`config.mk`:
```
export PLATFORM = asap7
export DESIGN_NAME = sram_data_mem_ctrl
export DESIGN_NICKNAME = d
export VERILOG_FILES = /design/src/rtl/sram_data_mem_ctrl.sv
export SDC_FILE = /design/constraint.sdc
export NUM_CORES = 1
export LEC_CHECK = 0
export ABC_AREA = 1
export BUFFER_PORTS_ARGS = -buffer_cell BUFx2_ASAP7_75t_R
export CAP_MARGIN = 20
export CORE_MARGIN = 2
export CORE_UTILIZATION = 48
export CORNER = TC
export CTS_CLUSTER_DIAMETER = 50
export CTS_CLUSTER_SIZE = 30
export DETAILED_ROUTE_END_ITERATION = 10
export HOLD_SLACK_MARGIN = 5.0
export PLACE_DENSITY = 0.83
export SETUP_SLACK_MARGIN = 50.0
export SYNTH_ARGS = -nofsm -noshare
export SYNTH_HDL_FRONTEND = slang
export SYNTH_SLANG_ARGS = --single-unit
```
`constraint.sdc`:
```
# times in ps, capacitances in fF
create_clock -name clk -period 306 [get_ports clk]
set_input_delay 61.2 -clock clk [delete_from_list [all_inputs] [get_ports clk]]
set_output_delay 61.2 -clock clk [all_outputs]
set_load 3 [all_outputs]
```
`src/rtl/sram_data_mem_ctrl.sv`:
```
// MEM-stage data-memory responder: serves 32-bit loads/stores from a 16-bit async SRAM
// as two half-word phases of WAIT_CYCLES each. Optional read buffer: define SRAM_READ_BUFFER_EN.
module sram_data_mem_ctrl #(
    parameter logic [31:0] BASE_ADDR   = 32'd1024,
    parameter int unsigned WAIT_CYCLES = 2
) (
    input  logic        clk,
    input  logic        rst,
    input  logic        rd_en,
    input  logic        wr_en,
    input  logic [31:0] address,
    input  logic [31:0] write_data,
    output logic [31:0] read_data,
    output logic        ready,
    output logic [17:0] sram_addr,
    output logic        sram_we_n,
    output logic [15:0] sram_dq_out,
    output logic        sram_dq_oe,
    input  logic [15:0] sram_dq_in
);

    typedef enum logic [1:0] {
        IDLE = 2'd0,
        LO   = 2'd1,
        HI   = 2'd2,
        DONE = 2'd3
    } state_t;

    localparam logic [3:0] LAST_CNT = 4'(WAIT_CYCLES - 1);

    state_t      state_reg, state_next;
    logic [3:0]  cnt_reg, cnt_next;
    logic [31:0] read_data_reg;

    logic [16:0] word_idx;
    logic        req;
    logic        is_write;
    logic        phase_last;
    logic        in_access;
    logic        buf_hit;
    logic [31:0] buf_rd_data;

    assign word_idx   = 17'((address - BASE_ADDR) >> 2);
    assign req        = rd_en | wr_en;
    assign is_write   = wr_en;
    assign phase_last = (cnt_reg == LAST_CNT);
    assign in_access  = (state_reg == LO) || (state_reg == HI);

`ifdef SRAM_READ_BUFFER_EN
    logic        buf_valid_reg;
    logic [16:0] buf_tag_reg;
    logic [31:0] buf_data_reg;

    assign buf_hit     = rd_en && !wr_en && buf_valid_reg && (buf_tag_reg == word_idx);
    assign buf_rd_data = buf_data_reg;

    // Any write invalidates the buffer as it leaves IDLE, so the buffer never holds stale data.
    always_ff @(posedge clk) begin
        if (rst) begin
            buf_valid_reg <= 1'b0;
        end else if (state_reg == IDLE && wr_en) begin
            buf_valid_reg <= 1'b0;
        end else if (state_reg == HI && phase_last && !is_write) begin
            buf_valid_reg <= 1'b1;
            buf_tag_reg   <= word_idx;
            buf_data_reg  <= {sram_dq_in, read_data_reg[15:0]};
        end
    end
`else
    assign buf_hit     = 1'b0;
    assign buf_rd_data = '0;
`endif

    always_ff @(posedge clk) begin
        if (rst) begin
            state_reg <= IDLE;
            cnt_reg   <= '0;
        end else begin
            state_reg <= state_next;
            cnt_reg   <= cnt_next;
        end
    end

    always_comb begin
        state_next = state_reg;
        cnt_next   = cnt_reg;
        case (state_reg)
            IDLE: begin
                if (buf_hit) begin
                    state_next = DONE;
                end else if (req) begin
                    state_next = LO;
                    cnt_next   = '0;
                end
            end
            LO: begin
                if (phase_last) begin
                    state_next = HI;
                    cnt_next   = '0;
                end else begin
                    cnt_next = cnt_reg + 4'd1;
                end
            end
            HI: begin
                if (phase_last) begin
                    state_next = DONE;
                    cnt_next   = '0;
                end else begin
                    cnt_next = cnt_reg + 4'd1;
                end
            end
            DONE: begin
                state_next = IDLE;
            end
            default: begin
                state_next = IDLE;
                cnt_next   = '0;
            end
        endcase
    end

    // Pin outputs are decoded from registered state and the request inputs the MEM stage holds.
    always_comb begin
        ready       = ((state_reg == IDLE) && !req) || (state_reg == DONE);
        sram_addr   = '0;
        sram_we_n   = 1'b1;
        sram_dq_oe  = 1'b0;
        sram_dq_out = '0;
        if (in_access) begin
            sram_addr = {word_idx, (state_reg == HI)};
            if (is_write) begin
                sram_we_n   = 1'b0;
                sram_dq_oe  = 1'b1;
                sram_dq_out = (state_reg == HI) ? write_data[31:16] : write_data[15:0];
            end
        end
    end

    always_ff @(posedge clk) begin
        if (rst) begin
            read_data_reg <= '0;
        end else if (state_reg == IDLE && buf_hit) begin
            read_data_reg <= buf_rd_data;
        end else if (!is_write && phase_last) begin
            if (state_reg == LO) begin
                read_data_reg[15:0] <= sram_dq_in;
            end else if (state_reg == HI) begin
                read_data_reg[31:16] <= sram_dq_in;
            end
        end
    end

    assign read_data = read_data_reg;

endmodule

```
==> summary.txt, run 1 <==
========================================================================================
Area occupied by registers                                                     11.1 um^2
DRT antenna net count                                                                  0
Maximum vdd ir drop                                                              6.58 mV
Transition time at the pin with the least slew margin                            97.4 ps
Post-layout worst setup margin                                                  -10.8 ps
Data arrival time at the worst-slack endpoint                                     256 ps
Violations in the final reports                                             negative setup slack
Setup-failing EPs final                                                               30
Clock transition at the registers of the reported paths                            35 ps
Kind of path behind the tightest hold check                                 input pin to flip-flop
Number of pins exceeding their max-slew limit in the final report                      0
Flip-flop and latch count after synthesis                                             38
Placer congestion estimate                                                         0.550
Clock Skew                                                                       3.41 ps
CTS H-Tree Depth                                                                       2
ANT cells                                                                              0
Count of unresolved DRC violations after routing                                       0
Placeable core region                                                          81.8 um^2
Cell variety after synth                                                              25
Average wire per standard cell                                                   2.10 um
Clock Sink Count                                                                      38
# fillers                                                                            380
Relative slew margins                                                              69.6%
Leading area contributor after synthesis                                        DFFHQNx1
Via Count                                                                           3498
Number of nets in the synthesized netlist                                            414
Async set-or-reset flop fraction in the synthesized netlist                           0%
Yosys warning count                                                                    1
Number of global-route vias before repair                                           3269
Routed wire length                                                               1.17 mm
Required time reported for the critical path endpoint                             245 ps
Standard-cell row count                                                               33
Multi-input combinational cell area                                            26.4 um^2
Worst slack at placement                                                         5.94 ps
Horizontal die dimension                                                         13.3 um
Share of the synthesized area in the top cell type                                 26.9%
Pin count of the biggest net entering global routing                                  25
Critical path peak fanout                                                              8
Worst-Skew Late Latency                                                            52 ps
Final hold violations                                                                  0
Max-cap viol count                                                                     0
Element type at the critical path start                                        flip-flop
Critical Path End Type                                                      primary output
Main area contributors after synthesis                                      DFFHQNx1, NAND3x1, AOI21x1
Number of flip-flops in the largest register                                          32
Cts bufs inserted                                                                      5
Leakage                                                                          59.9 nW
All-layer global routing usage                                                     7.55%
Boundary pin count                                                                   153
Register-to-Register Setup Slack                                                   52 ps
Cell Count Post-Placement                                                            520
Clk Tree Root Cell                                                                 BUFx2
Netlist area before placement                                                  41.1 um^2
Total of hold buffers inserted after clock tree synthesis                              0
Leading cell type in the layout, fill and taps excluded                            BUFx2
Total power                                                                     0.999 mW
GRT overflow                                                                           0
Initial core utilization                                                           50.3%
First-pass GRT wire length                                                       1.73 mm
Average footprint of a synthesized cell                                       0.125 um^2
Predominant post-synthesis flop cell                                            DFFHQNx1
Total Nets Final                                                                     571
Maximum number of buffers from clock root to sink                                      2
Highest clock rate                                                              3.16 GHz
Finished Layout Cells                                                                554
Drt first-iter violations                                                             79
Fraction of layout cells with a size suffix above 1                                49.4%
Overall die height                                                               13.3 um
Commonest cells after routing, fill and taps aside                          BUFx2, AOI21x1, INVx1
Die Footprint                                                                   176 um^2
RSZ-0062 raised after global routing                                                 yes
Sequential fraction of the synthesis area                                          26.9%
Crit Path Class                                                             flip-flop to primary output
Time the worst path needs with I/O delays and setup                               317 ps
Run status                                                                  finished, violations left
Crit share post-route                                                               104%
Port buffer count                                                                    137
Total half-perimeter wirelength after legalization and detailed placement         865 um
TritonCTS clock tree                                                                done
PD cells                                                                    17100 mW/mm^2
Router iterations before antenna repair                                                3
Layout Utilization                                                                 71.3%
Via-per-instance ratio                                                              6.31
Layout area overhead                                                               41.8%
Instance count of the mapped netlist                                                 330
========================================================================================
[critical path, stage by stage, from the launching register on]
cell and delay, ps:
DFFHQNx2 79, XNOR2x1 34, BUFx6f 27, BUFx12f 22
AOI21x1 14, BUFx3 23
[through the flow]
stage	cell area, um^2	setup TNS, ps	hold WS [ps]
3_5_place_dp	51.6	0	63.4
4_1_cts	56.1	-321	31.8
5_1_grt	58.3	-605	29.0
6_report	58.3	-203	32.4
2_1_floorplan	41.2	0	72.9
3_3_place_gp	51.6	0	63.0
[cells in the mapped netlist, types with 2 or more instances]
library cell	number
OR3x1	4
DFFHQNx1	38
INVx4	2
NOR2x1	15
BUFx6f	3
INVx3	2
BUFx12f	3
NAND2x2	7
XNOR2x2	2
OAI21x1	36
AND3x1	16
AOI21x1	44
OA21x2	7
BUFx2	10
INVx1	40
INVx2	3
NAND3x1	33
AO21x1	16
BUFx3	7
AND2x2	27
NAND2x1	10
NOR2x2	2
[per-layer routing]
layer	vias to the layer above	wire length, um	global-route usage (%)
M1	1392	-	-
M2	1792	429	16.1
M3	265	509	13.9
M4	49	173	5.03
M5	0	52	2.12
M6	0	0	0
M7	-	0	0
[path summary, 6_finish.rpt]
| path | start | end | cells past startpoint |
|---|---|---|---|
| max | state_reg[0] | sram_addr[12] | 5 |
| min | sram_dq_in[11] | read_data[27] | 3 |
| max reg2reg | state_reg[1] | read_data[20] | 9 |
| min reg2reg | read_data[5] | read_data[5] | 3 |
[where the power goes]
part	leakage [nW]	total [mW]	internal, mW	switching, mW
registers	8.45	0.184	0.169	0.0145
clock network	0.853	0.0866	0.0394	0.0473
logic	50.6	0.729	0.328	0.400
total	59.9	0.999	0.537	0.462
[kinds of logic after synthesis]
logic type,share of synthesized area [%]
compound gates,27.8
buf+inv,12.0
simple gates,32.1
xor+xnor,1.20
flops,26.9
[cell type report]
cell class	count	share of cell area [%]
clock buffer	8	1.30
inverter	47	4.15
multi-input combinational	226	45.2
sequential	38	19.0
tap	66	3.30
timing repair buffer	166	26.5
timing repair inverter	3	0.475
[repair_timing]
action,CTS,global route
setup buffers,11,6
cloned,5,4
resized for setup,66,35
pin swaps,9,7
setup endpoints to repair,53,68
Power figures use the tool's default switching activity.
==> run 2, diff against run 1 <==
--- a/config.mk
+++ b/config.mk
@@ -9,13 +9,13 @@
 export BUFFER_PORTS_ARGS = -buffer_cell BUFx2_ASAP7_75t_R
 export CAP_MARGIN = 20
 export CORE_MARGIN = 2
-export CORE_UTILIZATION = 48
+export CORE_UTILIZATION = 49
 export CORNER = TC
 export CTS_CLUSTER_DIAMETER = 50
 export CTS_CLUSTER_SIZE = 30
 export DETAILED_ROUTE_END_ITERATION = 10
 export HOLD_SLACK_MARGIN = 5.0
-export PLACE_DENSITY = 0.83
+export PLACE_DENSITY = 0.84
 export SETUP_SLACK_MARGIN = 50.0
 export SYNTH_ARGS = -nofsm -noshare
 export SYNTH_HDL_FRONTEND = slang
==> run 2 against run 1 <==
Against the previous run: the run still ends with negative setup slack unresolved; clock power down 20%; die area decreased by 1.4%; first-iteration DRC count fell by 58%; global-route usage is 0.27 points higher; register-to-register slack lost 2 ps; non-clock buffer count shrank 8; critical path type unchanged.
==> summary.txt, run 2 (synthesized netlist as in run 1, its figures left out) <==
========================================================================================
Area after DPL                                                                 51.6 um^2
TritonCTS clock tree                                                                done
Transition time at the pin with the least slew margin                             129 ps
Commonest cells after routing, fill and taps aside                          BUFx2, AOI21x1, INVx1
ANT cells                                                                              0
Clock transition at the registers of the reported paths                            34 ps
Finished Cell Area                                                             57.5 um^2
Total half-perimeter wirelength after legalization and detailed placement         856 um
Number of flip-flops in the largest register                                          32
Register-to-Register Setup Slack                                                   51 ps
PD cells                                                                    16900 mW/mm^2
Number of pins exceeding their max-slew limit in the final report                      0
Via-per-instance ratio                                                              6.43
GRT overflow                                                                           0
GR peak layer                                                                         M2
Layout Utilization                                                                 71.1%
Boundary pin count                                                                   153
Pin count of the biggest net entering global routing                                  33
Required time reported for the critical path endpoint                             245 ps
CTS H-Tree Depth                                                                       2
Number of global-route vias before repair                                           3358
Data arrival time at the worst-slack endpoint                                     261 ps
Setup-failing EPs final                                                               36
Average wire per standard cell                                                   2.11 um
Clock Skew                                                                       4.22 ps
Final hold violations                                                                  0
Placeable core region                                                          80.8 um^2
Initial core utilization                                                           50.9%
Relative slew margins                                                              59.8%
Smallest hold slack                                                              33.3 ps
Total Nets Final                                                                     561
Kind of path behind the tightest hold check                                 input pin to flip-flop
Crit Path Class                                                             flip-flop to primary output
Highest clock rate                                                              3.11 GHz
DRT antenna net count                                                                  0
Routed wire length                                                               1.14 mm
Port buffer count                                                                    137
Leading cell type in the layout, fill and taps excluded                            BUFx2
All-layer global routing usage                                                     7.82%
Overall die height                                                               13.2 um
R2r worst-path depth                                                                   7
Max-cap viol count                                                                     0
Count of unresolved DRC violations after routing                                       0
Cts bufs inserted                                                                      5
First-pass GRT wire length                                                       1.79 mm
Worst-Skew Late Latency                                                            52 ps
Hold_sp                                                                     sram_dq_in[0]
Maximum number of buffers from clock root to sink                                      2
Fraction of layout cells with a size suffix above 1                                48.1%
RSZ-0062 raised after global routing                                                 yes
Router iterations before antenna repair                                                3
Crit share post-route                                                               105%
Fraction of M4 tracks used by global routing                                       5.04%
Clk Tree Root Cell                                                                 BUFx2
Die Footprint                                                                   173 um^2
Critical Path End Type                                                      primary output
Clock Sink Count                                                                      38
Source of the worst register-to-register timing path                          cnt_reg[0]
Drt first-iter violations                                                             33
Element type at the critical path start                                        flip-flop
Run status                                                                  finished, violations left
Critical path peak fanout                                                              5
Post-layout worst setup margin                                                  -15.7 ps
Endpoint of the lowest-slack register-to-register path                      read_data[4]
Time the worst path needs with I/O delays and setup                               322 ps
Grt M3 use                                                                         14.7%
Horizontal die dimension                                                         13.2 um
Placer congestion estimate                                                         0.566
M2 track demand over resource                                                      15.9%
Maximum vdd ir drop                                                              6.63 mV
Worst setup endpoint                                                        sram_dq_out[8]
Layout area overhead                                                               39.7%
Standard-cell row count                                                               33
Violations in the final reports                                             negative setup slack
Via Count                                                                           3483
Leakage                                                                          58.7 nW
Timing startpoint of the critical path                                      state_reg[1]
========================================================================================
run 2: changes by cell type in the layout (fill, tap and decap cells not counted), moves of 2 or more:
cell / before / now
AND2x2: 21 / 13
AND2x4: 6 / 14
BUFx2: 114 / 106
BUFx6f: 33 / 37
BUFx3: 20 / 17
BUFx12f: 3 / 1
INVx6: 2 / 0
run 2: worst max-delay path, cell delays in order, from the launching register on:
cell      delay (ps)
DFFHQNx2          82
XNOR2x1           34
BUFx6f            27
NOR2x2            21
AND2x4            24
BUFx6f            16
run 2: worst min path at each step:
stage | to | slack, ps | depth (start not counted)
2_1_floorplan | read_data[22] | 73 | 2
3_3_place_gp | read_data[3] | 63 | 3
3_5_place_dp | read_data[24] | 64 | 3
4_1_cts | read_data[26] | 32 | 3
5_1_grt | read_data[26] | 30 | 3
6_report | read_data[16] | 33 | 3
run 2: area by class of cell:
| type | count | area (um^2) |
|---|---|---|
| well taps | 66 | 1.92 |
| fillers | 410 | 23.4 |
| clock buffers | 6 | 0.481 |
| inverters | 47 | 2.30 |
| repair buffers | 158 | 14.7 |
| repair inverters | 2 | 0.146 |
| multi-input cells | 225 | 26.8 |
| flip-flops and latches | 38 | 11.1 |
run 2: stage by stage:
stage / setup slack (ps) / setup TNS [ps] / total power, mW / std cells
2_1_floorplan: 50.6 / 0 / 0.622 / 330
3_3_place_gp: 16.6 / 0 / 0.705 / 520
3_5_place_dp: 12.6 / 0 / 0.708 / 520
4_1_cts: -12.5 / -280 / 0.958 / 541
5_1_grt: -23.4 / -661 / 1.00 / 542
6_report: -15.7 / -365 / 0.969 / 542
run 2: power breakdown:
| group | internal, mW | total (mW) | leakage [nW] | switching (mW) |
|---|---|---|---|---|
| Sequential | 0.170 | 0.185 | 8.45 | 0.0155 |
| Combinational | 0.322 | 0.715 | 49.8 | 0.393 |
| Clock | 0.0228 | 0.0689 | 0.477 | 0.0461 |
| Total | 0.515 | 0.969 | 58.7 | 0.454 |
run 2: metal layers:
layer | part of all wire (%) | routed length (um) | up-vias
M1 | - | - | 1368
M3 | 45 | 517 | 259
M2 | 35 | 397 | 1799
M5 | 5.1 | 58 | 0
M7 | 0 | 0 | -
M4 | 15 | 170 | 57
M6 | 0 | 0 | 0
run 2: timing repair:
action,4_1_cts,5_1_grt
hold endpoints to repair,0,0
gates resized for setup,97,7
hold buffers,0,0
cloned,6,0
pin swaps,28,7
endpoints found under the setup margin,53,58
setup buffers,9,1
